**config.mk**
```make
export PLATFORM = asap7
export DESIGN_NAME = mouse_stream_responder_flat
export DESIGN_NICKNAME = d
export VERILOG_FILES = /design/src/rtl/ps2_mouse_pkg.sv /design/src/rtl/mouse_stream_responder_if.sv /design/src/rtl/mouse_motion_acc.sv /design/src/rtl/mouse_stream_responder.sv /design/src/flat_wrapper.sv
export SDC_FILE = /design/constraint.sdc
export NUM_CORES = 1
export LEC_CHECK = 0
export ABC_AREA = 0
export BUFFER_PORTS_ARGS = -buffer_cell BUFx3_ASAP7_75t_R
export CORE_MARGIN = 1.2
export CORE_UTILIZATION = 60
export CORNER = BC
export DETAILED_ROUTE_END_ITERATION = 10
export GPL_TIMING_DRIVEN = 0
export PLACE_DENSITY = 0.81
export REMOVE_ABC_BUFFERS = 1
export SLEW_MARGIN = 10
export SYNTH_ARGS = -nofsm -noshare
export SYNTH_HDL_FRONTEND = slang
export SYNTH_HIERARCHICAL = 1
export SYNTH_MINIMUM_KEEP_SIZE = 0
export SYNTH_SLANG_ARGS = --single-unit
export TNS_END_PERCENT = 30
```
**constraint.sdc**
```tcl
# times in ps, capacitances in fF
create_clock -name clk -period 620 [get_ports clk]
set_clock_uncertainty 15 [all_clocks]
set_input_delay 62 -clock clk [delete_from_list [all_inputs] [get_ports clk]]
set_output_delay 62 -clock clk [all_outputs]
set_load 1 [all_outputs]
```
**src/rtl/ps2_mouse_pkg.sv**
```systemverilog
// Shared PS/2 mouse definitions: command/response bytes, FSM encoding, packet byte-0 layout.
// Used by the device-side stream responder and the host stream FSM alike.
package ps2_mouse_pkg;

  localparam logic [7:0] CMD_STREAM_ON  = 8'hF4;
  localparam logic [7:0] CMD_STREAM_OFF = 8'hF5;
  localparam logic [7:0] CMD_GET_ID     = 8'hF2;
  localparam logic [7:0] CMD_RESET      = 8'hFF;

  localparam logic [7:0] RSP_ACK     = 8'hFA;
  localparam logic [7:0] RSP_RESEND  = 8'hFE;
  localparam logic [7:0] RSP_BAT_OK  = 8'hAA;
  localparam logic [7:0] RSP_DEV_ID  = 8'h00;

  typedef enum logic [3:0] {
    ST_BAT, ST_BAT_W, ST_ID, ST_ID_W, ST_IDLE, ST_ACK, ST_ACK_W,
    ST_PK1, ST_PK1_W, ST_PK2, ST_PK2_W, ST_PK3, ST_PK3_W
  } state_t;

  localparam int B0_Y_OVF  = 7;
  localparam int B0_X_OVF  = 6;
  localparam int B0_Y_SIGN = 5;
  localparam int B0_X_SIGN = 4;
  localparam int B0_ONE    = 3;

  // Returns {overflow, sum} with the sum clamped to -256..+255.
  function automatic logic [9:0] sat_add9(input logic signed [8:0] a, input logic signed [8:0] b);
    logic signed [9:0] s;
    s = $signed({a[8], a}) + $signed({b[8], b});
    if (s > 10'sd255)
      return {1'b1, 9'h0FF};
    else if (s < -10'sd256)
      return {1'b1, 9'h100};
    else
      return {1'b0, s[8:0]};
  endfunction

endpackage

```
**src/rtl/mouse_stream_responder_if.sv**
```systemverilog
// Byte receiver/transmitter handshake plus motion inputs of the mouse stream responder.
// master = host/emulation side driving commands and motion, slave = the responder.
interface mouse_stream_responder_if;
  logic [7:0]        rx_data;
  logic              rx_done_tick;
  logic              tx_done_tick;
  logic              move_valid;
  logic signed [8:0] dx;
  logic signed [8:0] dy;
  logic [2:0]        btn;
  logic              wr_ps2;
  logic [7:0]        tx_data;
  logic              stream_en;
  logic              package_sent_tick;

  modport master (
    output rx_data, rx_done_tick, tx_done_tick, move_valid, dx, dy, btn,
    input  wr_ps2, tx_data, stream_en, package_sent_tick
  );

  modport slave (
    input  rx_data, rx_done_tick, tx_done_tick, move_valid, dx, dy, btn,
    output wr_ps2, tx_data, stream_en, package_sent_tick
  );
endinterface

```
**src/rtl/mouse_motion_acc.sv**
```systemverilog
// Saturating dx/dy accumulator pair with sticky overflow flags; clear zeroes both (snapshot or reset).
// One-cycle update; a move on the clear cycle lands in the freshly cleared sums.
module mouse_motion_acc
  import ps2_mouse_pkg::*;
(
  input  logic              clk,
  input  logic              rst_n,
  input  logic              en,
  input  logic              move_valid,
  input  logic signed [8:0] dx,
  input  logic signed [8:0] dy,
  input  logic              clear,
  output logic signed [8:0] acc_x,
  output logic signed [8:0] acc_y,
  output logic              x_ovf,
  output logic              y_ovf
);

  logic signed [8:0] base_x, base_y;
  logic              base_xo, base_yo;
  logic [9:0]        sum_x, sum_y;

  always_comb begin
    base_x  = clear ? '0   : acc_x;
    base_y  = clear ? '0   : acc_y;
    base_xo = clear ? 1'b0 : x_ovf;
    base_yo = clear ? 1'b0 : y_ovf;
    sum_x   = sat_add9(base_x, dx);
    sum_y   = sat_add9(base_y, dy);
  end

  always_ff @(posedge clk or negedge rst_n) begin
    if (!rst_n) begin
      acc_x <= '0;
      acc_y <= '0;
      x_ovf <= 1'b0;
      y_ovf <= 1'b0;
    end else if (en && move_valid) begin
      acc_x <= sum_x[8:0];
      acc_y <= sum_y[8:0];
      x_ovf <= base_xo | sum_x[9];
      y_ovf <= base_yo | sum_y[9];
    end else begin
      acc_x <= base_x;
      acc_y <= base_y;
      x_ovf <= base_xo;
      y_ovf <= base_yo;
    end
  end

endmodule

```
**src/rtl/mouse_stream_responder.sv**
```systemverilog
// Device-side PS/2 mouse: answers host commands and streams 3-byte movement packets at the sample rate.
// wr_ps2 follows a send state by one cycle; each byte waits for tx_done_tick before the next is issued.
module mouse_stream_responder
  import ps2_mouse_pkg::*;
#(
  parameter int SAMPLE_DIV = 500000
)
(
  input  logic                      clk,
  input  logic                      rst_n,
  mouse_stream_responder_if.slave   bus
);

  localparam int              CW       = $clog2(SAMPLE_DIV);
  localparam logic [CW-1:0]   CNT_LAST = CW'(SAMPLE_DIV - 1);

  state_t            state, state_nx;
  logic [CW-1:0]     rate_cnt;
  logic              rate_tick;
  logic [7:0]        cmd, cmd_buf;
  logic              cmd_pend;
  logic [7:0]        pkt_b0, pkt_x, pkt_y;
  logic [2:0]        last_btn;
  logic signed [8:0] acc_x, acc_y;
  logic              x_ovf, y_ovf;
  logic              pending, in_pkt, cmd_hit, snap, clr;
  logic              wr_nx;
  logic [7:0]        tx_nx;

  always_ff @(posedge clk or negedge rst_n) begin
    if (!rst_n)         rate_cnt <= '0;
    else if (rate_tick) rate_cnt <= '0;
    else                rate_cnt <= rate_cnt + CW'(1);
  end

  assign rate_tick = (rate_cnt == CNT_LAST);
  assign pending   = (acc_x != '0) || (acc_y != '0) || x_ovf || y_ovf || (bus.btn != last_btn);
  assign in_pkt    = state inside {ST_PK1, ST_PK1_W, ST_PK2, ST_PK2_W, ST_PK3, ST_PK3_W};
  // A command during a packet (buffered or arriving now) truncates the packet after the current byte.
  assign cmd_hit   = in_pkt && (bus.rx_done_tick || cmd_pend);

  always_ff @(posedge clk or negedge rst_n) begin
    if (!rst_n) state <= ST_BAT;
    else        state <= state_nx;
  end

  always_comb begin
    state_nx = state;
    case (state)
      ST_BAT:   state_nx = ST_BAT_W;
      ST_BAT_W: if (bus.tx_done_tick) state_nx = ST_ID;
      ST_ID:    state_nx = ST_ID_W;
      ST_ID_W:  if (bus.tx_done_tick) state_nx = ST_IDLE;
      ST_IDLE: begin
        if (bus.rx_done_tick)                          state_nx = ST_ACK;
        else if (bus.stream_en && rate_tick && pending) state_nx = ST_PK1;
      end
      ST_ACK:   state_nx = ST_ACK_W;
      ST_ACK_W: begin
        if (bus.tx_done_tick) begin
          case (cmd)
            CMD_GET_ID: state_nx = ST_ID;
            CMD_RESET:  state_nx = ST_BAT;
            default:    state_nx = ST_IDLE;
          endcase
        end
      end
      ST_PK1:   state_nx = ST_PK1_W;
      ST_PK1_W: if (bus.tx_done_tick) state_nx = cmd_hit ? ST_ACK : ST_PK2;
      ST_PK2:   state_nx = ST_PK2_W;
      ST_PK2_W: if (bus.tx_done_tick) state_nx = cmd_hit ? ST_ACK : ST_PK3;
      ST_PK3:   state_nx = ST_PK3_W;
      ST_PK3_W: if (bus.tx_done_tick) state_nx = cmd_hit ? ST_ACK : ST_IDLE;
      default:  state_nx = ST_BAT;
    endcase
  end

  always_comb begin
    wr_nx = 1'b0;
    tx_nx = bus.tx_data;
    case (state)
      ST_BAT: begin wr_nx = 1'b1; tx_nx = RSP_BAT_OK; end
      ST_ID:  begin wr_nx = 1'b1; tx_nx = RSP_DEV_ID; end
      ST_ACK: begin
        wr_nx = 1'b1;
        tx_nx = (cmd inside {CMD_STREAM_ON, CMD_STREAM_OFF, CMD_GET_ID, CMD_RESET}) ? RSP_ACK : RSP_RESEND;
      end
      ST_PK1: begin wr_nx = 1'b1; tx_nx = pkt_b0; end
      ST_PK2: begin wr_nx = 1'b1; tx_nx = pkt_x;  end
      ST_PK3: begin wr_nx = 1'b1; tx_nx = pkt_y;  end
      default: ;
    endcase
    snap                  = (state == ST_IDLE) && (state_nx == ST_PK1);
    clr                   = (state == ST_ACK_W) && bus.tx_done_tick && (cmd == CMD_RESET);
    bus.package_sent_tick = (state == ST_PK3_W) && bus.tx_done_tick;
  end

  always_ff @(posedge clk or negedge rst_n) begin
    if (!rst_n) begin
      bus.wr_ps2    <= 1'b0;
      bus.tx_data   <= 8'h00;
      bus.stream_en <= 1'b0;
      cmd           <= 8'h00;
      cmd_buf       <= 8'h00;
      cmd_pend      <= 1'b0;
      pkt_b0        <= 8'h00;
      pkt_x         <= 8'h00;
      pkt_y         <= 8'h00;
      last_btn      <= 3'b000;
    end else begin
      bus.wr_ps2  <= wr_nx;
      bus.tx_data <= tx_nx;
      if (state == ST_ACK_W && bus.tx_done_tick) begin
        if (cmd == CMD_STREAM_ON)                                bus.stream_en <= 1'b1;
        else if (cmd == CMD_STREAM_OFF || cmd == CMD_RESET)      bus.stream_en <= 1'b0;
      end
      if (state_nx == ST_ACK) begin
        cmd      <= bus.rx_done_tick ? bus.rx_data : cmd_buf;
        cmd_pend <= 1'b0;
      end else if (in_pkt && bus.rx_done_tick) begin
        cmd_buf  <= bus.rx_data;
        cmd_pend <= 1'b1;
      end
      if (snap) begin
        pkt_b0   <= {y_ovf, x_ovf, acc_y[8], acc_x[8], 1'b1, bus.btn};
        pkt_x    <= acc_x[7:0];
        pkt_y    <= acc_y[7:0];
        last_btn <= bus.btn;
      end
    end
  end

  mouse_motion_acc u_acc (
    .clk        (clk),
    .rst_n      (rst_n),
    .en         (bus.stream_en && !clr),
    .move_valid (bus.move_valid),
    .dx         (bus.dx),
    .dy         (bus.dy),
    .clear      (snap || clr),
    .acc_x      (acc_x),
    .acc_y      (acc_y),
    .x_ovf      (x_ovf),
    .y_ovf      (y_ovf)
  );

endmodule

```
**src/flat_wrapper.sv**
```systemverilog
// flat-port wrapper written by rule: the top's interface ports become plain ports
module mouse_stream_responder_flat import ps2_mouse_pkg::*;
#(
  parameter int SAMPLE_DIV = 500000
)
  (clk, rst_n, bus_rx_data, bus_rx_done_tick, bus_tx_done_tick, bus_move_valid, bus_dx, bus_dy, bus_btn, bus_wr_ps2, bus_tx_data, bus_stream_en, bus_package_sent_tick);
  mouse_stream_responder_if bus_i ();
  input  logic clk;
  input  logic rst_n;
  input wire logic [$bits(bus_i.rx_data)-1:0] bus_rx_data;
  input wire logic [$bits(bus_i.rx_done_tick)-1:0] bus_rx_done_tick;
  input wire logic [$bits(bus_i.tx_done_tick)-1:0] bus_tx_done_tick;
  input wire logic [$bits(bus_i.move_valid)-1:0] bus_move_valid;
  input wire logic [$bits(bus_i.dx)-1:0] bus_dx;
  input wire logic [$bits(bus_i.dy)-1:0] bus_dy;
  input wire logic [$bits(bus_i.btn)-1:0] bus_btn;
  output wire logic [$bits(bus_i.wr_ps2)-1:0] bus_wr_ps2;
  output wire logic [$bits(bus_i.tx_data)-1:0] bus_tx_data;
  output wire logic [$bits(bus_i.stream_en)-1:0] bus_stream_en;
  output wire logic [$bits(bus_i.package_sent_tick)-1:0] bus_package_sent_tick;
  assign bus_i.rx_data = bus_rx_data;
  assign bus_i.rx_done_tick = bus_rx_done_tick;
  assign bus_i.tx_done_tick = bus_tx_done_tick;
  assign bus_i.move_valid = bus_move_valid;
  assign bus_i.dx = bus_dx;
  assign bus_i.dy = bus_dy;
  assign bus_i.btn = bus_btn;
  assign bus_wr_ps2 = bus_i.wr_ps2;
  assign bus_tx_data = bus_i.tx_data;
  assign bus_stream_en = bus_i.stream_en;
  assign bus_package_sent_tick = bus_i.package_sent_tick;
  mouse_stream_responder #(.SAMPLE_DIV(SAMPLE_DIV)) u_core (.clk(clk), .rst_n(rst_n), .bus(bus_i));
endmodule
```
---- Word level (Yosys, flattened, before mapping) ----
Cells that the tools add are included.
word-level totals
  register bits ........................... 97
operators by class
  add/sub/neg operators ................... 3
  magnitude comparators ................... 4
  equality and inequality tests ........... 20
  mux-type cells .......................... 34
  bitwise logic cells ..................... 3
  reductions and logical operators ........ 29
operators with widths
  operator                                                                          number
  4-bit one-hot mux with 13 select lines                                            1
  8-bit one-hot mux with 6 select lines                                             1
  10-bit 2-to-1 mux                                                                 4
  4-bit 2-to-1 mux                                                                  10
  9-bit 2-to-1 mux                                                                  4
  8-bit == test, second input constant                                              4
  4-bit by 3-bit == test with 1-bit output, second input constant                   6
  9-bit by 9-bit adder with 10-bit output                                           2
  4-bit == test, second input constant                                              5
  10-bit by 9-bit greater-than comparator with 1-bit output, second input constant  2
  10-bit by 9-bit < comparator with 1-bit output, second input constant             2
  19-bit by 1-bit adder with 19-bit output, second input constant                   1
  19-bit == test, second input constant                                             1
  19-bit 2-to-1 mux                                                                 1
  9-bit nonzero test                                                                2
  6-bit nonzero test                                                                2
  1-bit logical AND                                                                 10
  1-bit 2-to-1 mux                                                                  10
  4-bit by 2-bit == test with 1-bit output, second input constant                   2
  8-bit 2-to-1 mux                                                                  1
  1-bit logical OR                                                                  7
  3-bit one-hot mux with 2 select lines                                             1
  6-bit OR reduction                                                                1
  4-bit by 1-bit == test with 1-bit output, second input constant                   1
  other kinds (9)                                                                   12

---- Longest topological paths before layout ----
Gate-level depths: netlist (run 1).
  word-level depth ........................ 19
  gate-level depth with buffers ........... 23

---- Modules after synthesis ----
Netlist (run 1), hierarchy kept.
modules (own cells, without submodules)
  module                  times used  cells each  area each (µm²)
  mouse_stream_responder  1           375         57.897
  mouse_motion_acc        1           266         32.922

---- Least setup slack after synthesis (run 1) ----
No wires, ideal clock.
  path type ............................... register to register
  from .................................... register u_core.u_acc.acc_x[7]
  to ...................................... register u_core.u_acc.acc_y[3]
  library setup time ...................... 14.7 ps
  data arrival time ....................... 544.6 ps
  required time ........................... 590.3 ps
  path slack .............................. 45.7 ps
  stages on the path, launching flop included .. 24
  period minus slack after synthesis ...... 574.3 ps
  cells stage by stage .................... DFFASRHQNx1 INVx1 OR4x1 OR5x1 OR3x1 AND4x1 OR2x2 BUFx6f BUFx6f BUFx2 NOR2x1 FAx1 INVx1 OA22x2 AO22x1 AO221x1 AO32x1 AO32x1 FAx1 NAND2x1 NAND2x1 NOR2x1 AO21x1 AO21x1
between the ends
  cells in the longest elaborated chain, start to end .. 18
  elaborated cells on any way between the ends .. 19
  those cells by class .................... add/sub (1); order compare (2); eq/ne (1); mux (7); reduce/logical (8)
RTL lines
  item                                            RTL line                       source
  start, declared                                 mouse_motion_acc.sv:13         output logic signed [8:0] acc_x,
  start signal, assigned                          mouse_motion_acc.sv:39         acc_x <= sum_x[8:0];
  start signal, assigned                          mouse_motion_acc.sv:44         acc_x <= base_x;
  9-bit nonzero test (*)                          mouse_stream_responder.sv:37   assign pending = (acc_x != '0) || (acc_y != '0) || x_ovf || y_ovf || (bus.btn != last_btn);
  1-bit logical OR (*) (4 in a row)               mouse_stream_responder.sv:37
  1-bit logical AND (*)                           mouse_stream_responder.sv:56   else if (bus.stream_en && rate_tick && pending) state_nx = ST_PK1;
  4-bit 2-to-1 mux (*)                            mouse_stream_responder.sv:56
  4-bit 2-to-1 mux (*)                            mouse_stream_responder.sv:55   if (bus.rx_done_tick) state_nx = ST_ACK;
  4-bit one-hot mux with 13 select lines (*)      mouse_stream_responder.sv:49   case (state)
  4-bit by 3-bit == test with 1-bit output (*)    mouse_stream_responder.sv:93   snap = (state == ST_IDLE) && (state_nx == ST_PK1);
  1-bit logical AND (*)                           mouse_stream_responder.sv:93
  1-bit logical OR (*)                            mouse_stream_responder.sv:140  .clear (snap || clr),
  9-bit 2-to-1 mux (*)                            mouse_motion_acc.sv:25         base_y = clear ? '0 : acc_y;
  9-bit by 9-bit adder with 10-bit output         ps2_mouse_pkg.sv:29            s = $signed({a[8], a}) + $signed({b[8], b});
  10-bit by 9-bit < comparator with 1-bit output  ps2_mouse_pkg.sv:32            else if (s < -10'sd256)
  10-bit 2-to-1 mux                               ps2_mouse_pkg.sv:32
  10-bit 2-to-1 mux                               ps2_mouse_pkg.sv:30            if (s > 10'sd255)
  9-bit 2-to-1 mux (*)                            mouse_motion_acc.sv:38         end else if (en && move_valid) begin
  end signal, assigned                            mouse_motion_acc.sv:40         acc_y <= sum_y[8:0];
  end signal, assigned                            mouse_motion_acc.sv:45         acc_y <= base_y;
  end, declared                                   mouse_motion_acc.sv:14         output logic signed [8:0] acc_y,
Mark *: on every way between the ends. The rest lies on a longest branch, timed or not.
A chain may end at the register's enable or synchronous reset.

---- Worst setup path in the final report (run 1) ----
  from .................................... register u_core.state[3]
  to ...................................... register u_core.u_acc.acc_y[6]
between the ends
  cells in the longest elaborated chain, start to end .. 15
  elaborated cells on any way between the ends .. 42
  those cells by class .................... add/sub (1); order compare (2); eq/ne (13); mux (16); reduce/logical (10)
RTL lines
  item                                                                       RTL line                                                                                  source
  start, declared                                                            mouse_stream_responder.sv:17                                                              state_t state, state_nx;
  start signal, assigned                                                     mouse_stream_responder.sv:44                                                              else state <= state_nx;
  4-bit by 3-bit == test with 1-bit output or 4-bit == test (tied branches)  mouse_stream_responder.sv:38, mouse_stream_responder.sv:49
  6-bit nonzero test                                                         mouse_stream_responder.sv:38                                                              assign in_pkt = state inside {ST_PK1, ST_PK1_W, ST_PK2, ST_PK2_W, ST_PK3, ST_PK3_W};
  1-bit logical AND                                                          mouse_stream_responder.sv:40                                                              assign cmd_hit = in_pkt && (bus.rx_done_tick || cmd_pend);
  1-bit 2-to-1 mux (tied with other cells)                                   mouse_stream_responder.sv:73                                                              ST_PK3_W: if (bus.tx_done_tick) state_nx = cmd_hit ? ST_ACK : ST_IDLE;
  4-bit 2-to-1 mux (on tied branches)                                        mouse_stream_responder.sv:73, mouse_stream_responder.sv:69, mouse_stream_responder.sv:71
  4-bit one-hot mux with 13 select lines                                     mouse_stream_responder.sv:49
  4-bit by 3-bit == test with 1-bit output                                   mouse_stream_responder.sv:93
  1-bit logical AND                                                          mouse_stream_responder.sv:93
  1-bit logical OR                                                           mouse_stream_responder.sv:140
  9-bit 2-to-1 mux                                                           mouse_motion_acc.sv:25
  9-bit by 9-bit adder with 10-bit output                                    ps2_mouse_pkg.sv:29
  10-bit by 9-bit < comparator with 1-bit output                             ps2_mouse_pkg.sv:32
  10-bit 2-to-1 mux                                                          ps2_mouse_pkg.sv:32
  10-bit 2-to-1 mux                                                          ps2_mouse_pkg.sv:30
  9-bit 2-to-1 mux (*)                                                       mouse_motion_acc.sv:38
Marked as above.

==> metrics.cfg, run 1 <==
[placed_design]
hpwl_um = 1270
place.port_buffers = 44
place_ws_ps = -80.5
gp_congestion = 0.556
dpl_cell_area_um2 = 99.1

[floorplanning]
initial_core_util_pct = 61.0
die_h_um = 14.7
rows = 45
io_pins = 45
dieWidth_um = 14.7
fp.coreArea_um2 = 149
die-area_um2 = 216

[yosys]
yosysTopAreaCell = DFFASRHQNx1
ys_seq_elements = 94
synth_most_common_cell = DFFASRHQNx1
synth.distinct_cells = 46
yosys_warnings = 34
synth-adder-area-share_pct = 1.62
synth_compound_area_share_pct = 24.4
synth_comb_area_leader = compound AO/OA/AOI/OAI gates
ys_top_cells_by_count = DFFASRHQNx1, INVx1, NOR2x1
synth-simple-area-share_pct = 22.1
yosys.area_share.xor_xnor_pct = 6.37
synth_area_per_cell_um2 = 0.142
synth_flop_cell = DFFASRHQNx1
netlist_area_um2 = 90.8
synth_top_area_share_pct = 39.2
synth_area_leaders = DFFASRHQNx1, NOR2x1, OA21x2
synth_cells = 641
async_flop_share_pct = 100
ys_seq_area_share_pct = 39.2

[pwr]
leakage_nw = 53.1
ir_drop_mv = 3.47
power_density_nw_per_um2 = 11500
p_total_mw = 1.17

[timing]
worst_slew_pin_slew_ps = 279
period_needed_ps = 594
setup_viol = 0
final-hold-violation-count = 0
fmax_mhz = 1680
finalMaxSlewViolations = 0
slew_headroom_pct = 12.9
worst_slack_ps = 26.4
rsz0062_at_grt = false
period_share_pct = 95.7

[worst_setup_path]
crit_family = simple AND/OR/NAND/NOR gates
start_kind = flop
worstSetupPathType = flop to flop
cp_max_fo = 30
r2r_setup_slack_ps = 26
cp_num_buf_inv = 2
max_stage_delay_ps = 71
path_cells = AND3x1, AND5x1, AND4x1, OR2x4, NOR2x1, FAx1, INVx1, OA22x2, AO22x1, AO221x1, AO32x1, AO32x1, FAx1, BUFx3, OR2x2, AND2x2, OA211x2, AOI211x1
ff2ff_path_depth = 18
cp.required_ps = 641
end_kind = flop
crit_arrival_ps = 614
reg2reg_from = u_core/state[3]$_DFF_PN0_
crit_path_start = u_core/state[3]$_DFF_PN0_
cp.depth = 18
slowest_stage = DFFASRHQNx1

[detailed_routing]
first_pass_iters = 4
avgRoutedWirePerCell_um = 1.97
wl_um = 1700
vias = 6451
ant_nets = 0
drc_errors = 0
viasPerCell = 7.47
drtIter0Drc = 150

[clock_tree]
cts_tree = built
cts.sinks = 94
root_buffer = BUFx4
clk_latency_ps = 49
clockBufferDepth = 2
htree_levels = 3
numCtsBuffers = 9
holdBufCountCts = 0
clk_pin_slew_worst_paths_ps = 20

[cells_and_area]
fin_nets = 808
area_growth_pct = 11.9
diodes = 0
finish.instance_area_um2 = 102
postLayoutCoreUtil_pct = 68.2
drive_above_1_share_pct = 30.2

[outcome]
outcome = complete, no violations

[run]
cap_violations = 0

[hold_path]
holdPathStages = 2
min_from = bus_btn[0]
hold_path.class = input port to flop

[global_routing]
grt_start_max_net_pins = 53
gr-usage-all-layers_pct = 9.75
grt_pass1_wl_um = 2750
grt_pass1_vias = 5899
grt_overflow = 0

-- metal layers --
| layer | global-route usage, % | routed length [um] | up-vias |
|---|---|---|---|
| M7 | 0 | 0 | - |
| M6 | 0 | 0 | 0 |
| M5 | 2.54 | 39 | 0 |
| M4 | 1.82 | 139 | 44 |
| M3 | 20.6 | 904 | 435 |
| M2 | 22.5 | 616 | 3596 |
| M1 | - | - | 2376 |
-- worst reg2reg max path, stage delays in order (launching register included) --
cell and delay, ps:
DFFASRHQNx1 71, AND3x1 37, AND5x1 32, AND4x1 27, OR2x4 41, NOR2x1 38
FAx1 30, INVx1 16, OA22x2 21, AO22x1 21, AO221x1 27, AO32x1 24
AO32x1 27, FAx1 49, BUFx3 19, OR2x2 25, AND2x2 23, OA211x2 29
AOI211x1 10
-- registers in the layout (all words and copies together) (netlist names) --
name	cells
u_core/u_acc/y_ovf	1
u_core/u_acc/acc_y	9
u_core/pkt_b0	8
u_core/u_acc/acc_x	9
u_core/cmd_buf	8
u_core/bus.stream_en	1
u_core/cmd	8
u_core/bus.tx_data	8
u_core/pkt_x	8
u_core/rate_cnt	19
u_core/pkt_y	8
u_core/u_acc/x_ovf	1
u_core/state	4
u_core/bus.wr_ps2	1
u_core/cmd_pend	1
-- cells in the final DEF, fill, tap and decap left out, types with 16 or more instances in the layout --
cell         Yosys  routed
OR2x2           19      18
XNOR2x2         24      24
NOR2x1          52      52
OAI21x1         17      17
DFFASRHQNx1     94      94
AND2x2          20      20
AOI21x1         24      24
TIEHIx1          2      94
AO21x1          43      43
INVx1           68      67
NAND2x1         43      43
AND3x1          16      16
BUFx3            4      52
OA21x2          44      44
-- layout make-up --
class                      count  area [um2]
clock buffer                  13        1.47
tie                           94        4.11
sequential                    94        35.6
timing repair buffer          54        4.99
fill                         757        47.3
tap                           90        2.62
clock inverter                 2       0.190
multi-input combinational    448        49.5
inverter                      69        3.11
-- cell families (layout without fill, tap and decap cells) --
logic type | Yosys count | count (layout)
buf+inv | 97 | 138
xor+xnor | 36 | 36
compound gates | 192 | 192
flops | 94 | 94
simple gates | 211 | 211
other cells | 2 | 94
fa+ha+maj | 9 | 9
-- report_power, final --
part           internal, mW  switching, mW
logic                 0.324          0.352
clock network        0.0593         0.0775
registers             0.293         0.0678
total                 0.676          0.497
-- final timing paths --
kind | end
worst max-delay path | u_core/u_acc/acc_y[6]$_DFF_PN0_
worst min-delay path | u_core/pkt_b0[0]$_DFFE_PN0P_
worst max register to register | u_core/u_acc/acc_y[6]$_DFF_PN0_
worst min register to register | u_core/pkt_y[2]$_DFFE_PN0P_
max in group asynchronous | u_core/bus.tx_data[1]$_DFFE_PN0P_
min in group asynchronous | u_core/cmd_buf[5]$_DFFE_PN0P_
-- per-stage QoR --
step           hold slack [ps]  setup TNS [ps]  std cells
3_3_place_gp              22.0            -475        839
6_report                  9.42               0        864
5_1_grt                   7.13               0        864
4_1_cts                   7.96               0        857
2_1_floorplan             20.6           -26.2        705
3_5_place_dp              22.8            -499        840
-- what timing repair did --
item                                    CTS  global route
endpoints found under the setup margin   11             6
gates cloned                              0             0
gates resized for setup                   2             4
pin swaps                                 1             1
setup buffers                             2             7
Note: power is estimated with default switching activity, not from simulation.
==> inputs of run 2 (changes only) <==
CORE_UTILIZATION = 56   (was 60)
CTS_CLUSTER_DIAMETER = 50   (was default)
HOLD_SLACK_MARGIN = 10.0   (was default)
PLACE_DENSITY = 0.79   (was 0.81)
clock period = 520 ps   (was 620 ps; I/O delays follow)
==> metrics.cfg, run 2 (synthesis results as in run 1) <==
[floorplanning]
fp.coreArea_um2 = 158
die-area_um2 = 229
dieWidth_um = 15.1
die_h_um = 15.1
io_pins = 45
initial_core_util_pct = 57.6
rows = 46

[pwr]
power_density_nw_per_um2 = 14000
switchingPower_mw = 0.616
ir_drop_mv = 3.75
p_seq_share_pct = 27.2
p_total_mw = 1.51
pwr-share-clk_pct = 11.7
pwr-share-comb_pct = 61.1
p_int_mw = 0.889
p_sw_share_pct = 40.9
leakage_nw = 59.3

[global_routing]
grt_start_max_net_pins = 95
grt_overflow = 0
gr-usage-all-layers_pct = 9.69
grt_pass1_vias = 6204
grt_pass1_wl_um = 2900

[worst_setup_path]
path_cells = INVx2, OR4x1, OR4x1, OR3x1, AND4x2, OR2x6, INVx8, AND3x4, FAx1, INVx1, OA22x2, AO22x1, AO221x1, AO32x1, AO32x1, FAx1, BUFx3, NAND2x2, NAND2x1, NOR2x1, AO21x1, AO21x1
crit_family = simple AND/OR/NAND/NOR gates
cp_num_buf_inv = 4
max_stage_delay_ps = 47
cp.required_ps = 551
crit_arrival_ps = 541
start_kind = flop
worstSetupPathType = flop to flop
slowest_stage = DFFASRHQNx1
cp_max_fo = 7
end_kind = flop

[detailed_routing]
first_pass_iters = 3
viasPerCell = 7.23
vias = 6722
dr_wl_m3_um = 991
wl_m4_um = 157
wl_um = 1840
m2_length_um = 640
ant_nets = 0
drtIter0Drc = 169
drc_errors = 0
avgRoutedWirePerCell_um = 1.98

[cells_and_area]
largest_reg_flops = 19
drive_above_1_share_pct = 37.1
layout_common_cells = BUFx3, DFFASRHQNx1, TIEHIx1
largest-register = u_core/rate_cnt
top_regs = u_core/rate_cnt: 19 flops, u_core/u_acc/acc_x: 9 flops, u_core/u_acc/acc_y: 9 flops
diodes = 0
fin_nets = 871
area_growth_pct = 18.8
postLayoutCoreUtil_pct = 68.4
layout_commonest_cell = BUFx3
finish.instance_area_um2 = 108

[outcome]
outcome = complete, no violations

[placed_design]
place.port_buffers = 44
dpl_cell_area_um2 = 98.8
hpwl_um = 1250
gp_congestion = 0.529

[clock_tree]
root_buffer = BUFx4
htree_levels = 3
clockBufferDepth = 2
cts.sinks = 94
numCtsBuffers = 9
cts_tree = built
clk_latency_ps = 49
clk_pin_slew_worst_paths_ps = 20

[timing]
slew_headroom_pct = 13.5
finalMaxSlewViolations = 0
fmax_mhz = 1960
worst_slew_pin_slew_ps = 277
final-hold-violation-count = 0
period_needed_ps = 510
setup_viol = 0
period_share_pct = 98.2

[run]
cap_violations = 0

[hold_path]
hold_path.class = input port to flop

-- run 2: cell count changes in the layout (fill, tap and decap cells not counted), moves of 2 or more --
cell / delta
BUFx2: +16
INVx2: +6
INVx1: -6
BUFx8: +2
AND3x4: +2
BUFx3: +45
AND3x1: -3
OR2x6: +2
INVx3: +2
-- run 2: worst reg2reg max path: stages, from the launching register on --
cell and delay (ps):
DFFASRHQNx1 47, INVx2 12, OR4x1 29, OR4x1 33
OR3x1 24, AND4x2 17, OR2x6 24, INVx8 12
AND3x4 19, FAx1 16, INVx1 16, OA22x2 19
AO22x1 19, AO221x1 22, AO32x1 19, AO32x1 24
FAx1 42, BUFx3 20, NAND2x2 13, NAND2x1 21
NOR2x1 11, AO21x1 16, AO21x1 16
-- run 2: area by class of cell --
cell class,instances,area (um2)
repair buffers,115,10.0
multi-input cells,450,50.3
tie cells,94,4.11
clock buffers,14,1.75
clock inverters,2,0.146
well taps,92,2.68
flip-flops and latches,94,35.6
fillers,802,49.7
inverters,69,3.22
-- run 2: layer usage --
metal | part of all wire, % | GRT usage [%] | up-vias
M1 | - | - | 2507
M2 | 35 | 21.4 | 3764
M3 | 54 | 20.9 | 407
M4 | 8.5 | 1.76 | 42
M5 | 2.7 | 2.88 | 2
M6 | 0 | 0 | 0
M7 | 0 | 0 | -
-- run 2: repair_timing --
action / in CTS / in global routing
cloned: 2 / 0
endpoints found under the hold margin: 19 / 42
gates resized for setup: 19 / 5
hold buffers: 14 / 3
setup endpoints to repair: 20 / 12
pin swaps: 10 / 10
setup buffers: 31 / 22
-- run 2: power groups by stage --
stage	combinational, mW	clock, mW	sequential (mW)
after floorplan	0.672	0	0.432
after global routing	0.954	0.184	0.414
after CTS	0.886	0.177	0.409
final	0.920	0.176	0.410
after detailed placement	0.773	0	0.445
after global placement	0.760	0	0.443
-- run 2: final timing paths --
| path | from | endpoint | slack (ps) | cells past startpoint |
|---|---|---|---|---|
| max | u_core/u_acc/acc_y[0]$_DFF_PN0_ | u_core/u_acc/acc_y[3]$_DFF_PN0_ | 10 | 22 |
| min | bus_btn[0] | u_core/pkt_b0[0]$_DFFE_PN0P_ | 12 | 3 |
| max reg2reg | u_core/u_acc/acc_y[0]$_DFF_PN0_ | u_core/u_acc/acc_y[3]$_DFF_PN0_ | 10 | 22 |
| min reg2reg | u_core/pkt_b0[3]$_DFFE_PN0P_ | u_core/pkt_b0[3]$_DFFE_PN0P_ | 23 | 1 |
| max in group asynchronous | rst_n | u_core/u_acc/acc_y[2]$_DFF_PN0_ | 404 | 3 |
| min in group asynchronous | rst_n | u_core/rate_cnt[14]$_DFF_PN0_ | 13 | 2 |
-- run 2: per-stage QoR --
step,TNS (ps),hold WS (ps),cells,worst slack (ps)
after floorplan,-1151,20.1,705,-110
after global placement,-2197,21.9,841,-178
after detailed placement,-2272,22.7,841,-183
after CTS,0,10.0,904,1.90
after global routing,-0.396,10.0,930,-0.229
final,0,11.7,930,9.51
==> inputs of run 3 (changes only) <==
ABC_AREA = 1   (was 0)
==> metrics.cfg, run 3 <==
[outcome]
outcome = complete, no violations

[cells_and_area]
fin_nets = 970
largest_reg_flops = 19
diodes = 0
top_regs = u_core/rate_cnt: 19 flops, u_core/u_acc/acc_x: 9 flops, u_core/u_acc/acc_y: 9 flops
area_growth_pct = 16.4
layout_common_cells = INVx1, NOR2x1, DFFASRHQNx1, TIEHIx1, NAND2x1
finish.instance_area_um2 = 112
drive_above_1_share_pct = 24.2
layout_commonest_cell = INVx1
postLayoutCoreUtil_pct = 66.3
largest-register = u_core/rate_cnt

[detailed_routing]
avgRoutedWirePerCell_um = 1.70
drtIter0Drc = 146
viasPerCell = 6.48
ant_nets = 0
first_pass_iters = 4
wl_um = 1760
drc_errors = 0
vias = 6696

[clock_tree]
clk_latency_ps = 52
root_buffer = BUFx4
numCtsBuffers = 9
cts.sinks = 94
cts_tree = built
clk_pin_slew_worst_paths_ps = 26
clockBufferDepth = 2
htree_levels = 3

[pwr]
p_int_mw = 0.834
leakage_nw = 58.0
power_density_nw_per_um2 = 13900
switchingPower_mw = 0.733
p_sw_share_pct = 46.8
pwr-share-clk_pct = 10.1
p_seq_share_pct = 29.3
ir_drop_mv = 3.37
pwr-share-comb_pct = 60.6

[timing]
setup_tns_ps = 0
setup_viol = 0
worst_slack_ps = 12.9
period_share_pct = 97.5
whs_ps = 12.0
period_needed_ps = 507
worst_slew_pin_slew_ps = 115
slew_headroom_pct = 64.2
final-hold-violation-count = 0
finalMaxSlewViolations = 0
fmax_mhz = 1970

[yosys]
netlist_area_um2 = 96.5
ys_seq_area_share_pct = 36.9
synth.distinct_cells = 43
synth_cells = 748
synth_area_per_cell_um2 = 0.129
synth_area_leaders = DFFASRHQNx1, NOR2x1, NAND2x1
synth_flop_cell = DFFASRHQNx1
ys_top_cells_by_count = INVx1, NOR2x1, DFFASRHQNx1
async_flop_share_pct = 100
ys_seq_elements = 94
synth_most_common_cell = INVx1
synth_top_area_share_pct = 36.9
yosys_warnings = 34
yosysTopAreaCell = DFFASRHQNx1

[floorplanning]
dieWidth_um = 15.5
initial_core_util_pct = 57.0
io_pins = 45
fp.coreArea_um2 = 169
rows = 48
die_h_um = 15.5
die-area_um2 = 241

[worst_setup_path]
cp_common_cell = NOR2x1
cp_max_fo = 12
end_kind = flop
crit_arrival_ps = 529
cp_num_buf_inv = 4
worstSetupPathType = flop to flop
cp.required_ps = 542
max_stage_delay_ps = 48
slowest_stage = DFFASRHQNx1
start_kind = flop
crit_family = simple AND/OR/NAND/NOR gates

[placed_design]
place.port_buffers = 44
place_ws_ps = -269
dpl_cell_area_um2 = 105
hpwl_um = 1280
gp_congestion = 0.570

[global_routing]
gr-usage-all-layers_pct = 9.08
grt_pass1_vias = 6100
grt_overflow = 0
grt_pass1_wl_um = 2890
grt_start_max_net_pins = 49

[hold_path]
hold_path.class = input port to async pin

[run]
cap_violations = 0

==> run 3: cell types whose count changed after synthesis, sizes merged, moves of 25 or more <==
cell,delta
OA21,-33
NAND2,+50
OAI21,+37
INV,+60
AO21,+25
NOR2,+62
==> run 3: metal layers <==
layer	global-route usage [%]	vias up	wire (um)
M4	1.91	40	138
M3	18.4	337	895
M5	2.63	0	51
M6	0	0	0
M2	21.4	3709	673
M7	0	-	0
M1	-	2610	-
==> run 3: cell families after synthesis <==
kind of cell | share of synthesized area [%]
buf+inv | 8.75
fa+ha+maj | 0.846
other cells | 0.0907
xor+xnor | 4.00
simple gates | 29.2
compound gates | 20.1
flops | 36.9
==> run 3: cell type report <==
type                            count  area (um2)
Fill cell                         983        57.0
Multi-Input combinational cell    503        52.8
Sequential cell                    94        35.6
Timing Repair Buffer               99        8.70
Inverter                          130        6.43
Tie cell                           94        4.11
Tap cell                           96        2.80
Clock buffer                        9       0.919
Clock inverter                      7       0.875
Timing Repair inverter              1      0.0583
==> run 3: repair_timing <==
action                                 CTS  global route
endpoints found under the hold margin   66             1
setup endpoints to repair               20            15
hold buffers                            20             1
resized for setup                        7             5
gates cloned                             3             0
setup buffers                           15            18
pin swaps                                4             8
==> run 3: power by group through the flow <==
| stage | Clock (mW) | Combinational [mW] | Sequential [mW] |
|---|---|---|---|
| 2_1_floorplan | 0 | 0.772 | 0.477 |
| 3_3_place_gp | 0 | 0.865 | 0.487 |
| 3_5_place_dp | 0 | 0.873 | 0.488 |
| 4_1_cts | 0.160 | 0.916 | 0.463 |
| 5_1_grt | 0.167 | 0.996 | 0.464 |
| 6_report | 0.158 | 0.949 | 0.459 |
==> run 3: worst paths after layout <==
path / cells past startpoint / startpoint / endpoint / slack (ps)
min in group clk: 4 / bus_btn[0] / u_core/pkt_b0[0]$_DFFE_PN0P_ / 12
worst max-delay path: 25 / u_core/u_acc/acc_x[6]$_DFF_PN0_ / u_core/u_acc/acc_y[0]$_DFF_PN0_ / 13
max in group asynchronous: 3 / rst_n / u_core/u_acc/acc_y[3]$_DFF_PN0_ / 394
worst min register to register: 1 / u_core/pkt_b0[3]$_DFFE_PN0P_ / u_core/pkt_b0[3]$_DFFE_PN0P_ / 24
worst min-delay path: 2 / rst_n / u_core/cmd_buf[6]$_DFFE_PN0P_ / 12
worst max register to register: 25 / u_core/u_acc/acc_x[6]$_DFF_PN0_ / u_core/u_acc/acc_y[0]$_DFF_PN0_ / 13
==> run 3: per-stage QoR <==
step                instances  power (mW)
global placement          959        1.35
detailed placement        960        1.36
floorplan                 819        1.25
global route             1033        1.63
CTS                      1014        1.54
finish                   1033        1.57
